This run uses the ASAP7 PDK with modified .lib files. The gates' delay, capacitance and power values were changed, so the results differ from those of the original ASAP7. The other PDK files (.lef, .gds, wire RC) are unchanged.

--- config.mk ---
export PLATFORM = asap7
export DESIGN_NAME = tcdm_rr_arbiter
export DESIGN_NICKNAME = d
export VERILOG_FILES = /design/src/rtl/tcdm_rr_arbiter.sv
export SDC_FILE = /design/constraint.sdc
export NUM_CORES = 1
export LEC_CHECK = 0
export BUFFER_PORTS_ARGS = -buffer_cell BUFx2_ASAP7_75t_R
export CORE_AREA = 1.5 1.5 16.8 17
export CORNER = WC
export DETAILED_ROUTE_END_ITERATION = 16
export DIE_AREA = 0 0 18.3 18.5
export PLACE_DENSITY = 0.81
export SLEW_MARGIN = 20
export SYNTH_ARGS = -nofsm -noshare
export SYNTH_HDL_FRONTEND = slang
export SYNTH_SLANG_ARGS = --single-unit
export WC_NLDM_LIB_FILES = /design/modified/asap7sc7p5t_AO_RVT_SS_nldm_211120.lib /design/modified/asap7sc7p5t_INVBUF_RVT_SS_nldm_220122.lib /design/modified/asap7sc7p5t_OA_RVT_SS_nldm_211120.lib /design/modified/asap7sc7p5t_SIMPLE_RVT_SS_nldm_211120.lib /design/modified/asap7sc7p5t_SEQ_RVT_SS_nldm_220123.lib
--- constraint.sdc ---
# times in ps, capacitances in fF
create_clock -name clk -period 934 [get_ports clk]
set_input_delay 93.4 -clock clk [delete_from_list [all_inputs] [get_ports clk]]
set_output_delay 93.4 -clock clk [all_outputs]
set_load 2 [all_outputs]
--- src/rtl/tcdm_rr_arbiter.sv ---
// rtl/tcdm_rr_arbiter.sv - round-robin TCDM arbiter with in-order response routing FIFO
// Shares one slave port among NUM_MASTERS masters; responses return via a grant-order FIFO.
module tcdm_rr_arbiter #(
    parameter int NUM_MASTERS     = 4,
    parameter int MAX_OUTSTANDING = 4
) (
    input  logic                          clk,
    input  logic                          rst_n,
    input  logic [NUM_MASTERS-1:0]        m_req,
    input  logic [NUM_MASTERS*32-1:0]     m_addr,
    input  logic [NUM_MASTERS-1:0]        m_wen,
    input  logic [NUM_MASTERS*32-1:0]     m_wdata,
    input  logic [NUM_MASTERS*4-1:0]      m_be,
    output logic [NUM_MASTERS-1:0]        m_gnt,
    output logic [NUM_MASTERS-1:0]        m_r_valid,
    output logic [NUM_MASTERS-1:0]        m_r_opc,
    output logic [NUM_MASTERS*32-1:0]     m_r_rdata,
    output logic                          s_req,
    output logic [31:0]                   s_addr,
    output logic                          s_wen,
    output logic [3:0]                    s_be,
    output logic [31:0]                   s_wdata,
    input  logic                          s_gnt,
    input  logic                          s_r_valid,
    input  logic                          s_r_opc,
    input  logic [31:0]                   s_r_rdata,
    output logic [$clog2(MAX_OUTSTANDING+1)-1:0] outstanding,
    output logic                          err_unexpected_rsp
);

    localparam int IW = $clog2(NUM_MASTERS);
    localparam int CW = $clog2(MAX_OUTSTANDING + 1);
    localparam int PW = (MAX_OUTSTANDING > 1) ? $clog2(MAX_OUTSTANDING) : 1;

    logic [IW-1:0] ptr_q, ptr_d;
    logic [IW-1:0] fifo_q [MAX_OUTSTANDING];
    logic [IW-1:0] fifo_d [MAX_OUTSTANDING];
    logic [PW-1:0] wr_q, wr_d, rd_q, rd_d;
    logic [CW-1:0] count_q, count_d;
    logic          err_q, err_d;

    logic [IW-1:0] sel;
    logic [IW-1:0] hd;
    logic          found, empty, full, push, pop;

    assign empty = (count_q == '0);
    assign full  = (count_q == CW'(MAX_OUTSTANDING));
    assign hd    = fifo_q[rd_q];

    // Search starts at the priority pointer and wraps around the master set.
    always_comb begin
        sel   = '0;
        found = 1'b0;
        for (int k = 0; k < NUM_MASTERS; k++) begin
            if (!found && m_req[(int'(ptr_q) + k) % NUM_MASTERS]) begin
                found = 1'b1;
                sel   = IW'((int'(ptr_q) + k) % NUM_MASTERS);
            end
        end
    end

    // Full blocks requests even when a pop is pending, keeping s_r_valid off the s_req path.
    assign s_req = found && !full;
    assign push  = s_req && s_gnt;
    assign pop   = s_r_valid && !empty;

    always_comb begin
        s_addr    = '0;
        s_wen     = 1'b0;
        s_be      = '0;
        s_wdata   = '0;
        m_gnt     = '0;
        m_r_valid = '0;
        m_r_opc   = '0;
        m_r_rdata = '0;
        if (s_req) begin
            s_addr  = m_addr[int'(sel)*32 +: 32];
            s_wen   = m_wen[sel];
            s_be    = m_be[int'(sel)*4 +: 4];
            s_wdata = m_wdata[int'(sel)*32 +: 32];
        end
        if (push) begin
            m_gnt[sel] = 1'b1;
        end
        if (pop) begin
            m_r_valid[hd]                  = 1'b1;
            m_r_opc[hd]                    = s_r_opc;
            m_r_rdata[int'(hd)*32 +: 32]   = s_r_rdata;
        end
    end

    always_comb begin
        ptr_d   = ptr_q;
        fifo_d  = fifo_q;
        wr_d    = wr_q;
        rd_d    = rd_q;
        count_d = count_q;
        err_d   = s_r_valid && empty;
        if (push) begin
            ptr_d        = (sel == IW'(NUM_MASTERS - 1)) ? '0 : sel + IW'(1);
            fifo_d[wr_q] = sel;
            wr_d         = (wr_q == PW'(MAX_OUTSTANDING - 1)) ? '0 : wr_q + PW'(1);
        end
        if (pop) begin
            rd_d = (rd_q == PW'(MAX_OUTSTANDING - 1)) ? '0 : rd_q + PW'(1);
        end
        if (push && !pop) begin
            count_d = count_q + CW'(1);
        end else if (pop && !push) begin
            count_d = count_q - CW'(1);
        end
    end

    always_ff @(posedge clk or negedge rst_n) begin
        if (!rst_n) begin
            ptr_q   <= '0;
            wr_q    <= '0;
            rd_q    <= '0;
            count_q <= '0;
            err_q   <= 1'b0;
            for (int i = 0; i < MAX_OUTSTANDING; i++) begin
                fifo_q[i] <= '0;
            end
        end else begin
            ptr_q   <= ptr_d;
            fifo_q  <= fifo_d;
            wr_q    <= wr_d;
            rd_q    <= rd_d;
            count_q <= count_d;
            err_q   <= err_d;
        end
    end

    assign outstanding        = count_q;
    assign err_unexpected_rsp = err_q;

endmodule

--- asap7_excerpts/config.mk ---
# From asap7/config.mk (excerpt)
# A value set with ?= is a default, which the design's own settings replace.
export DONT_USE_CELLS          = *x1p*_ASAP7* *xp*_ASAP7*
export DONT_USE_CELLS          += SDF* ICG*
export IO_PLACER_H             ?= M4
export IO_PLACER_V             ?= M5
export MIN_ROUTING_LAYER       ?= M2
export MIN_CLK_ROUTING_LAYER   ?= M4
export MAX_ROUTING_LAYER       ?= M7
--- asap7_excerpts/tech.lef ---
# From asap7/lef/asap7_tech_1x_201209.lef (excerpt)
LAYER M2
  TYPE ROUTING ;
  DIRECTION HORIZONTAL ;
  WIDTH 0.018 ;
  PITCH 0.045 0.036 ;
END M2
LAYER M3
  TYPE ROUTING ;
  DIRECTION VERTICAL ;
  PITCH 0.036 ;
  WIDTH 0.018 ;
END M3
LAYER M4
  TYPE ROUTING ;
  DIRECTION HORIZONTAL ;
  PITCH 0.048 ;
  WIDTH 0.024 ;
END M4
LAYER M5
  TYPE ROUTING ;
  DIRECTION VERTICAL ;
  PITCH 0.048 ;
  WIDTH 0.024 ;
END M5
LAYER M6
  TYPE ROUTING ;
  DIRECTION HORIZONTAL ;
  PITCH 0.064 ;
  WIDTH 0.032 ;
END M6
LAYER M7
  TYPE ROUTING ;
  DIRECTION VERTICAL ;
  PITCH 0.064 ;
  WIDTH 0.032 ;
  TYPE ROUTING ;
  DIRECTION VERTICAL ;
END M7
# From asap7/lef/asap7sc7p5t_28_R_1x_220121a.lef (excerpt)
SITE asap7sc7p5t
  CLASS CORE ;
  SIZE 0.054 BY 0.270 ;
END asap7sc7p5t
--- asap7_excerpts/setRC.tcl ---
# From asap7/setRC.tcl (excerpt)
# kohm/um and fF/um, for estimates until the routed wires are extracted.
set_layer_rc -layer M2 -resistance 4.62311E-02 -capacitance 1.84542E-01
set_layer_rc -layer M3 -resistance 3.63251E-02 -capacitance 1.53955E-01
set_layer_rc -layer M4 -resistance 2.03083E-02 -capacitance 1.89434E-01
set_layer_rc -layer M5 -resistance 1.93005E-02 -capacitance 1.71593E-01
set_layer_rc -layer M6 -resistance 1.18619E-02 -capacitance 1.76146E-01
set_layer_rc -layer M7 -resistance 1.25311E-02 -capacitance 1.47030E-01
set_wire_rc -signal -resistance 3.23151E-02 -capacitance 1.73323E-01
set_wire_rc -clock -resistance 5.13971E-02 -capacitance 1.44549E-01
--- asap7_excerpts/modified/cells.lib ---
/* Modified .lib (not the original ASAP7 values) */
/* An excerpt, not the whole library; the values are the modified ones that the flow read. It holds,
   for a selection of cell families, the type with the most total area after synthesis. Some cells
   of the worst setup path after layout are included. Some of that path's arcs have their delay
   table, with only the index points near the path's slews and loads. Where several tables fit an
   arc's edges, the slowest sets its delay; tables that set no delay on this path are left out.
   Further tables are examples, with their first few index points only. All files have the units and
   conditions of the first. Other cells, attributes and tables are omitted. */
/* /design/modified/asap7sc7p5t_AO_RVT_SS_nldm_211120.lib (modified) */
library (asap7sc7p5t_AO_RVT_SS_nldm_211120) {
  delay_model : table_lookup;
  capacitive_load_unit (1,ff);
  leakage_power_unit : "1pW";
  time_unit : "1ps";
  voltage_unit : "1V";
  input_threshold_pct_fall : 50;
  input_threshold_pct_rise : 50;
  nom_voltage : 0.63;
  output_threshold_pct_fall : 50;
  output_threshold_pct_rise : 50;
  slew_lower_threshold_pct_fall : 10;
  slew_lower_threshold_pct_rise : 10;
  slew_upper_threshold_pct_fall : 90;
  slew_upper_threshold_pct_rise : 90;
  lu_table_template (delay_template_7x7_x1) {
    variable_1 : input_net_transition;
    variable_2 : total_output_net_capacitance;
  }
  power_lut_template (power_template_7x7_x1) {
    variable_1 : input_transition_time;
    variable_2 : total_output_net_capacitance;
  }
  cell (AO221x1_ASAP7_75t_R) {
    area : 0.1458;
    leakage_power () {
      value : 2437.66;
    }
    pin (Y) {
      direction : output;
      function : "(A1 * A2) + (B1 * B2) + (C)";
      max_capacitance : 46.08;
      timing () {
        related_pin : "B1";
        timing_sense : positive_unate;
        timing_type : combinational;
        when : "(A1 * !A2 * B2 * !C)";
        cell_fall (delay_template_7x7_x1) {
          index_1 ("20, 40");
          index_2 ("0.72, 1.44");
          values ( \
            "63.9852, 71.8539", \
            "71.7108, 79.5759" \
          );
        }
      }
      internal_power () {
        related_pin : "C";
        when : "(!A1 * !A2 * !B1 * !B2)";
        rise_power (power_template_7x7_x1) {
          index_1 ("5, 10");
          index_2 ("0.72, 1.44");
          values ( \
            "0.0988851, 0.102297", \
            "0.0973148, 0.100812" \
          );
        }
      }
    }
    pin (A1) {
      direction : input;
      capacitance : 0.327866;
    }
    pin (A2) {
      direction : input;
      capacitance : 0.303501;
    }
    pin (B1) {
      direction : input;
      capacitance : 0.362742;
    }
    pin (B2) {
      direction : input;
      capacitance : 0.338296;
    }
    pin (C) {
      direction : input;
      capacitance : 0.335921;
    }
  }
}
/* /design/modified/asap7sc7p5t_INVBUF_RVT_SS_nldm_220122.lib (modified) */
library (asap7sc7p5t_INVBUF_RVT_SS_nldm_211120) {
  lu_table_template (delay_template_7x7_x1) {
    variable_1 : input_net_transition;
    variable_2 : total_output_net_capacitance;
  }
  power_lut_template (power_template_7x7_x1) {
    variable_1 : input_transition_time;
    variable_2 : total_output_net_capacitance;
  }
  cell (BUFx2_ASAP7_75t_R) {
    area : 0.0729;
    leakage_power () {
      value : 3055.16;
    }
    pin (Y) {
      direction : output;
      function : "A";
      max_capacitance : 92.16;
      timing () {
        related_pin : "A";
        timing_sense : positive_unate;
        timing_type : combinational;
        cell_fall (delay_template_7x7_x1) {
          index_1 ("20, 40, 80");
          index_2 ("1.44, 2.88, 5.76");
          values ( \
            "29.6626, 33.8463, 40.9565", \
            "35.9903, 40.181, 47.2629", \
            "45.9775, 50.4459, 57.8003" \
          );
        }
      }
      internal_power () {
        related_pin : "A";
        rise_power (power_template_7x7_x1) {
          index_1 ("5, 10");
          index_2 ("1.44, 2.88");
          values ( \
            "0.168429, 0.1761", \
            "0.1661, 0.173515" \
          );
        }
      }
    }
    pin (A) {
      direction : input;
      capacitance : 0.4052;
    }
  }
  cell (INVx1_ASAP7_75t_R) {
    area : 0.04374;
    leakage_power () {
      value : 1520.39;
    }
    pin (Y) {
      direction : output;
      function : "!A";
      max_capacitance : 46.08;
      timing () {
        related_pin : "A";
        timing_sense : negative_unate;
        timing_type : combinational;
        cell_rise (delay_template_7x7_x1) {
          index_1 ("5, 10");
          index_2 ("0.72, 1.44");
          values ( \
            "10.5322, 15.5007", \
            "12.4078, 17.4106" \
          );
        }
      }
    }
    pin (A) {
      direction : input;
      capacitance : 0.381986;
    }
  }
}
/* /design/modified/asap7sc7p5t_OA_RVT_SS_nldm_211120.lib (modified) */
library (asap7sc7p5t_OA_RVT_SS_nldm_211120) {
  lu_table_template (delay_template_7x7_x1) {
    variable_1 : input_net_transition;
    variable_2 : total_output_net_capacitance;
  }
  cell (OAI21x1_ASAP7_75t_R) {
    area : 0.11664;
    leakage_power () {
      value : 3818.42;
    }
    pin (Y) {
      direction : output;
      function : "(!A1 * !A2) + (!B)";
      max_capacitance : 46.08;
      timing () {
        related_pin : "A1";
        timing_sense : negative_unate;
        timing_type : combinational;
        cell_rise (delay_template_7x7_x1) {
          index_1 ("5, 10");
          index_2 ("0.72, 1.44");
          values ( \
            "14.0543, 18.4031", \
            "15.3663, 19.6945" \
          );
        }
      }
    }
    pin (A1) {
      direction : input;
      capacitance : 0.77118;
    }
    pin (A2) {
      direction : input;
      capacitance : 0.655775;
    }
    pin (B) {
      direction : input;
      capacitance : 0.87567;
    }
  }
}
/* /design/modified/asap7sc7p5t_SIMPLE_RVT_SS_nldm_211120.lib (modified) */
library (asap7sc7p5t_SIMPLE_RVT_SS_nldm_211120) {
  lu_table_template (delay_template_7x7_x1) {
    variable_1 : input_net_transition;
    variable_2 : total_output_net_capacitance;
  }
  power_lut_template (power_template_7x7_x1) {
    variable_1 : input_transition_time;
    variable_2 : total_output_net_capacitance;
  }
  cell (AND2x4_ASAP7_75t_R) {
    area : 0.1458;
    pin (Y) {
      direction : output;
      function : "(A * B)";
      max_capacitance : 184.32;
      timing () {
        related_pin : "A";
        timing_sense : positive_unate;
        timing_type : combinational;
        cell_fall (delay_template_7x7_x1) {
          index_1 ("80, 160");
          index_2 ("2.88, 5.76");
          values ( \
            "67.2258, 73.4216", \
            "87.2609, 94.0937" \
          );
        }
      }
    }
    pin (A) {
      direction : input;
      capacitance : 0.733666;
    }
    pin (B) {
      direction : input;
      capacitance : 0.704452;
    }
  }
  cell (AND3x1_ASAP7_75t_R) {
    area : 0.08748;
    leakage_power () {
      value : 1854.59;
    }
    pin (Y) {
      direction : output;
      function : "(A * B * C)";
      max_capacitance : 46.08;
      internal_power () {
        related_pin : "C";
        rise_power (power_template_7x7_x1) {
          index_1 ("5, 10");
          index_2 ("0.72, 1.44");
          values ( \
            "0.0872327, 0.0904743", \
            "0.0851509, 0.0883205" \
          );
        }
      }
    }
    pin (A) {
      direction : input;
      capacitance : 0.422474;
    }
    pin (B) {
      direction : input;
      capacitance : 0.393572;
    }
    pin (C) {
      direction : input;
      capacitance : 0.392964;
    }
  }
  cell (NAND2x1_ASAP7_75t_R) {
    area : 0.08748;
    leakage_power () {
      value : 1999;
    }
    pin (Y) {
      direction : output;
      function : "(!A) + (!B)";
      max_capacitance : 46.08;
      timing () {
        related_pin : "A";
        timing_sense : negative_unate;
        timing_type : combinational;
        cell_rise (delay_template_7x7_x1) {
          index_1 ("5, 10");
          index_2 ("0.72, 1.44, 2.88");
          values ( \
            "25.6635, 33.8011, 49.7333", \
            "28.4825, 36.6899, 52.6883" \
          );
        }
      }
    }
    pin (A) {
      direction : input;
      capacitance : 0.628931;
    }
    pin (B) {
      direction : input;
      capacitance : 0.628622;
    }
  }
  cell (NOR2x1_ASAP7_75t_R) {
    area : 0.08748;
    leakage_power () {
      value : 1717.71;
    }
    pin (Y) {
      direction : output;
      function : "(!A * !B)";
      max_capacitance : 46.08;
      timing () {
        related_pin : "A";
        timing_sense : negative_unate;
        timing_type : combinational;
        cell_rise (delay_template_7x7_x1) {
          index_1 ("5, 10");
          index_2 ("0.72, 1.44");
          values ( \
            "16.8731, 22.4997", \
            "18.8479, 24.5163" \
          );
        }
      }
    }
    pin (A) {
      direction : input;
      capacitance : 0.855587;
    }
    pin (B) {
      direction : input;
      capacitance : 0.869645;
    }
  }
  cell (OR3x1_ASAP7_75t_R) {
    area : 0.08748;
    leakage_power () {
      value : 2295.32;
    }
    pin (Y) {
      direction : output;
      function : "(A) + (B) + (C)";
      max_capacitance : 46.08;
      timing () {
        related_pin : "A";
        timing_sense : positive_unate;
        timing_type : combinational;
        cell_rise (delay_template_7x7_x1) {
          index_1 ("5, 10, 20");
          index_2 ("0.72, 1.44, 2.88");
          values ( \
            "32.1488, 40.2933, 55.8997", \
            "35.0633, 43.2478, 58.9278", \
            "40.8756, 49.0167, 64.5184" \
          );
        }
      }
    }
    pin (A) {
      direction : input;
      capacitance : 0.362458;
    }
    pin (B) {
      direction : input;
      capacitance : 0.337196;
    }
    pin (C) {
      direction : input;
      capacitance : 0.33754;
    }
  }
  cell (TIEHIx1_ASAP7_75t_R) {
    area : 0.04374;
    leakage_power () {
      value : 2.02005;
    }
    pin (H) {
      direction : output;
      function : "1";
    }
  }
  cell (XNOR2x2_ASAP7_75t_R) {
    area : 0.16038;
    leakage_power () {
      value : 4591.94;
    }
    pin (Y) {
      direction : output;
      function : "(A * B) + (!A * !B)";
      max_capacitance : 92.16;
      timing () {
        related_pin : "A";
        timing_sense : positive_unate;
        timing_type : combinational;
        when : "B";
        cell_rise (delay_template_7x7_x1) {
          index_1 ("5, 10");
          index_2 ("1.44, 2.88");
          values ( \
            "37.382, 44.2809", \
            "38.9334, 45.8347" \
          );
        }
      }
    }
    pin (A) {
      direction : input;
      capacitance : 0.866103;
    }
    pin (B) {
      direction : input;
      capacitance : 0.824439;
    }
  }
}
/* /design/modified/asap7sc7p5t_SEQ_RVT_SS_nldm_220123.lib (modified) */
library (asap7sc7p5t_SEQ_RVT_SS_nldm_220123) {
  lu_table_template (delay_template_7x7) {
    variable_1 : input_net_transition;
    variable_2 : total_output_net_capacitance;
  }
  cell (DFFASRHQNx1_ASAP7_75t_R) {
    area : 0.37908;
    leakage_power () {
      value : 9610.54;
    }
    pin (QN) {
      direction : output;
      function : "IQN";
      max_capacitance : 46.08;
      timing () {
        related_pin : "CLK";
        timing_sense : non_unate;
        timing_type : rising_edge;
        cell_fall (delay_template_7x7) {
          index_1 ("10, 20, 40");
          index_2 ("1.44, 2.88, 5.76, 11.52");
          values ( \
            "107.115, 123.727, 147.755, 186.016", \
            "111.419, 128.037, 152.074, 190.312", \
            "119.497, 136.126, 160.147, 198.426" \
          );
        }
      }
    }
    pin (CLK) {
      direction : input;
      capacitance : 0.364545;
    }
    pin (D) {
      direction : input;
      capacitance : 0.443361;
    }
    pin (RESETN) {
      direction : input;
      capacitance : 0.591381;
    }
    pin (SETN) {
      direction : input;
      capacitance : 0.862184;
    }
    ff (IQN,IQNN) {
      clear : "!SETN";
      clocked_on : "CLK";
      next_state : "!D";
      preset : "!RESETN";
    }
  }
}
# results with the modified .lib
The excerpt's cells in the synthesized netlist
{ "synth_cell_usage": {"columns": ["lib_cell", "count", "total_area_um2"], "rows": [
  ["AND3x1", 137, 11.985],
  ["BUFx2", 146, 10.643],
  ["AO221x1", 71, 10.352],
  ["AND2x4", 60, 8.748],
  ["DFFASRHQNx1", 18, 6.823],
  ["NAND2x1", 13, 1.137],
  ["OAI21x1", 7, 0.816],
  ["XNOR2x2", 5, 0.802],
  ["INVx1", 16, 0.700],
  ["NOR2x1", 8, 0.700],
  ["OR3x1", 4, 0.350],
  ["TIEHIx1", 1, 0.044],
  ["types not in the excerpt (17)", 357, 37.646],
  ["all cells", 843, 90.746]
]} }

Slew, load and delay along the final worst setup path
Extracted parasitics: loads include the wires, and delays are computed at the effective capacitance, not at the whole load.
{ "layout_path_start": {"kind": "flip-flop to output port", "launch_clock_arrival_ps": 63.9} }
{ "layout_arcs": {"columns": ["lib_cell", "arc", "edges", "input_wire_delay_ps", "input_slew_ps", "fanout", "load_cap_fF", "arc_delay_ps", "t_out_ps"], "rows": [
  ["DFFASRHQNx1", "CLK->QN", "rise->fall", 0.0, 26.7, 8, 5.07, 148.5, 212.3],
  ["AND2x4", "A->Y", "fall->fall", 1.0, 98.8, 2, 1.39, 68.6, 282.0],
  ["AO21x1", "B->Y", "fall->fall", 0.1, 18.9, 1, 0.47, 47.2, 329.3],
  ["AO221x2", "B1->Y", "fall->fall", 0.0, 19.1, 25, 12.58, 128.2, 457.5],
  ["BUFx6f", "A->Y", "fall->fall", 4.7, 118.4, 87, 41.65, 62.5, 524.8],
  ["AO22x1", "A2->Y", "fall->fall", 33.8, 129.6, 1, 0.51, 84.2, 642.8],
  ["AO221x1", "B1->Y", "fall->fall", 0.0, 26.6, 1, 1.40, 73.9, 716.7],
  ["BUFx2", "A->Y", "fall->fall", 0.2, 39.0, 1, 2.28, 38.0, 754.9]
]} }
{ "layout_path_end": {"arrival_ps": 755.2, "t_required_ps": 840.6, "slack_ps": 85.4} }

# results with the modified .lib
==> results.json <==
{
  "cpMaxStageDelayCell": "DFFASRHQNx1",
  "cts_buffers": 3,
  "fmax_ghz": 1.18,
  "grt_pass1_vias": 8696,
  "grt_max_degree": 88,
  "pwr_density_cell_nw_per_um2": 4610,
  "ys_warn_count": 1,
  "synthTopCellsByArea": "AND3x1 (13%), BUFx2 (12%), AO221x1 (11%)",
  "tns_ps": 0,
  "critPathTopFamily": "compound AO/OA/AOI/OAI gates",
  "cts_tree": "done",
  "worst_pin_slew_ps": 235,
  "avgSynthCellArea_um2": 0.108,
  "stdcell_count": 1280,
  "slowest_delay_ps": 148,
  "fin_nets": 1486,
  "clockBufferDepth": 2,
  "wl_m3_mm": 1.47,
  "grt-ovfl-total": 0,
  "async_flop_share_pct": 100,
  "maxSlewViolCount": 0,
  "clk_latency_ps": 64,
  "h-tree-depth": 1,
  "cts_setup_buffers": 0,
  "synth.most_common_cell": "BUFx2",
  "wl_per_cell_um": 3.02,
  "yosysUniqueCellTypes": 29,
  "cp-end-kind": "output pin",
  "crit_path_start_kind": "register",
  "ys_seq_elements": 18,
  "cp.buffers_inverters": 2,
  "r2r-start": "ptr_q[1]",
  "cap_violations": 0,
  "syn_to_final_growth_pct": 26.4,
  "syn_area_um2": 90.7,
  "drtAntennaViolNets": 0,
  "slew_headroom_pct": 26.5,
  "wl_m2_mm": 1.16,
  "hold_buffers": 0,
  "fin_util_pct": 49.7,
  "synth_ff_type": "DFFASRHQNx1",
  "drive_gt1_share_pct": 61.4,
  "period_needed_ps": 849,
  "gr-usage-all-layers_pct": 12.6,
  "gp_congestion": 0.634,
  "ioPinCount": 531,
  "netlist_top_cells_count": "BUFx2 (146), AND3x1 (137), BUFx3 (84)",
  "crit_type": "reg2out",
  "dpl.hpwl_mm": 3.21,
  "drt-pass1-iter-count": 4,
  "diodes": 0,
  "finalHoldViolations": 0,
  "synth_cells": 843,
  "drt_iter0_drc": 398,
  "crit_arrival_ps": 755,
  "synthXorXnorAreaFrac_pct": 1.06,
  "synthSimpleGateAreaFrac_pct": 42.1,
  "start_util_pct": 39.3,
  "cts_root_buf": "BUFx4",
  "die_h_um": 18.5,
  "hold_path.class": "in2async",
  "port_buffers": 530,
  "core_um2": 231,
  "cp.required_ps": 841,
  "synth_comb_area_leader": "simple AND/OR/NAND/NOR gates",
  "grt_first_pass_wirelength_mm": 5.37,
  "cts.sink_count": 18,
  "seq_area_frac_synth_pct": 7.52,
  "period_share_pct": 90.9,
  "route.m4.wl_um": 863,
  "fin_ws_ps": 85.4,
  "synth_adder_area_share_pct": 0,
  "synth_top_area_share_pct": 13.2,
  "synth_compound_area_share_pct": 25.4,
  "place_inst": 1276,
  "rows": 56,
  "die_w_um": 18.3,
  "fin_skew_ps": 2.87,
  "r2r_end": "ptr_q[1]",
  "total_leakage_power_nw": 2270,
  "synth_top_area_cell": "AND3x1",
  "hold_ws_ps": 23.1,
  "status": "finished clean",
  "path_cells": "AND2x4 > AO21x1 > AO221x2 > BUFx6f > AO22x1 > AO221x1 > BUFx2",
  "cp_max_fo": 87,
  "rrSetupSlack_ps": 318,
  "cts_resized": 0,
  "setup_viol": 0,
  "drt_wl_total_mm": 3.87,
  "irDropWorstVdd_v": 0.00200,
  "vias": 9713,
  "dieArea_um2": 339,
  "cts.clk_slew.worst_paths_ps": 27,
  "drt-vias-per-instance": 7.59,
  "dp_slack_ps": 195,
  "post-route-drc-count": 0,
  "rsz0062_at_grt": "false",
  "r2r_cells": 6
}
[report_power, final]
| part | internal, mW | leakage, nW | switching (mW) |
|---|---|---|---|
| logic | 0.251 | 2160 | 0.214 |
| clock network | 0.00587 | 9.54 | 0.00503 |
| registers | 0.0426 | 105 | 0.00792 |
| total | 0.299 | 2270 | 0.227 |
[cell usage in the layout (no fill, tap or decap), drive strengths merged, types with 3 or more instances in the layout]
cell type and count:
AND4 75, XNOR2 5, OR3 4, OA21 6, AND2 142, AO22 69, AO221 71, BUF 550
AND3 137, OA211 5, NOR2 10, DFFASRHQN 18, INV 19, AOI21 3, AO21 11, NAND2 13
OAI21 7, TIEHI 18
[state kept, by name, summed over array words and instances, names as in the netlist]
register,cells
wr_q,2
rd_q,2
fifo_q,8
ptr_q,2
outstanding,3
err_unexpected_rsp,1
[worst max-delay path by stage]
stage | start | end | slack (ps) | cells past startpoint
after floorplan | ptr_q[1] | s_addr[25] | 330 | 9
after global placement | ptr_q[1] | s_addr[12] | 202 | 7
after detailed placement | ptr_q[1] | s_addr[12] | 195 | 7
after CTS | ptr_q[1] | s_addr[12] | 117 | 7
after global routing | ptr_q[1] | s_addr[12] | 82 | 7
final | ptr_q[1] | s_addr[12] | 85 | 7
[layer usage]
layer  GRT usage [%]  vias up
M1                 -     3583
M2              23.7     4772
M3              20.7     1096
M4              11.7      254
M5              6.68        6
M6                 0        2
M7                 0        -
[stage by stage]
stage / power (mW) / cell area, um^2
after detailed placement: 0.517 / 114
after CTS: 0.528 / 115
final: 0.529 / 115
after floorplan: 0.487 / 91.5
after global routing: 0.548 / 115
after global placement: 0.515 / 114
[area by class of cell]
type	count	area (um^2)
timing repair buffer	547	40.4
sequential	18	6.82
fill	1236	116
inverter	18	0.816
tie	18	0.787
tap	112	3.27
multi-input combinational	563	62.3
clock inverter	1	0.0583
clock buffer	3	0.306
[cells by family after synthesis]
kind of cell / after synthesis
simple gates: 383
compound gates: 174
buf+inv: 261
flops: 18
xor+xnor: 6
other cells: 1
Note: power is estimated with default switching activity, not from simulation.
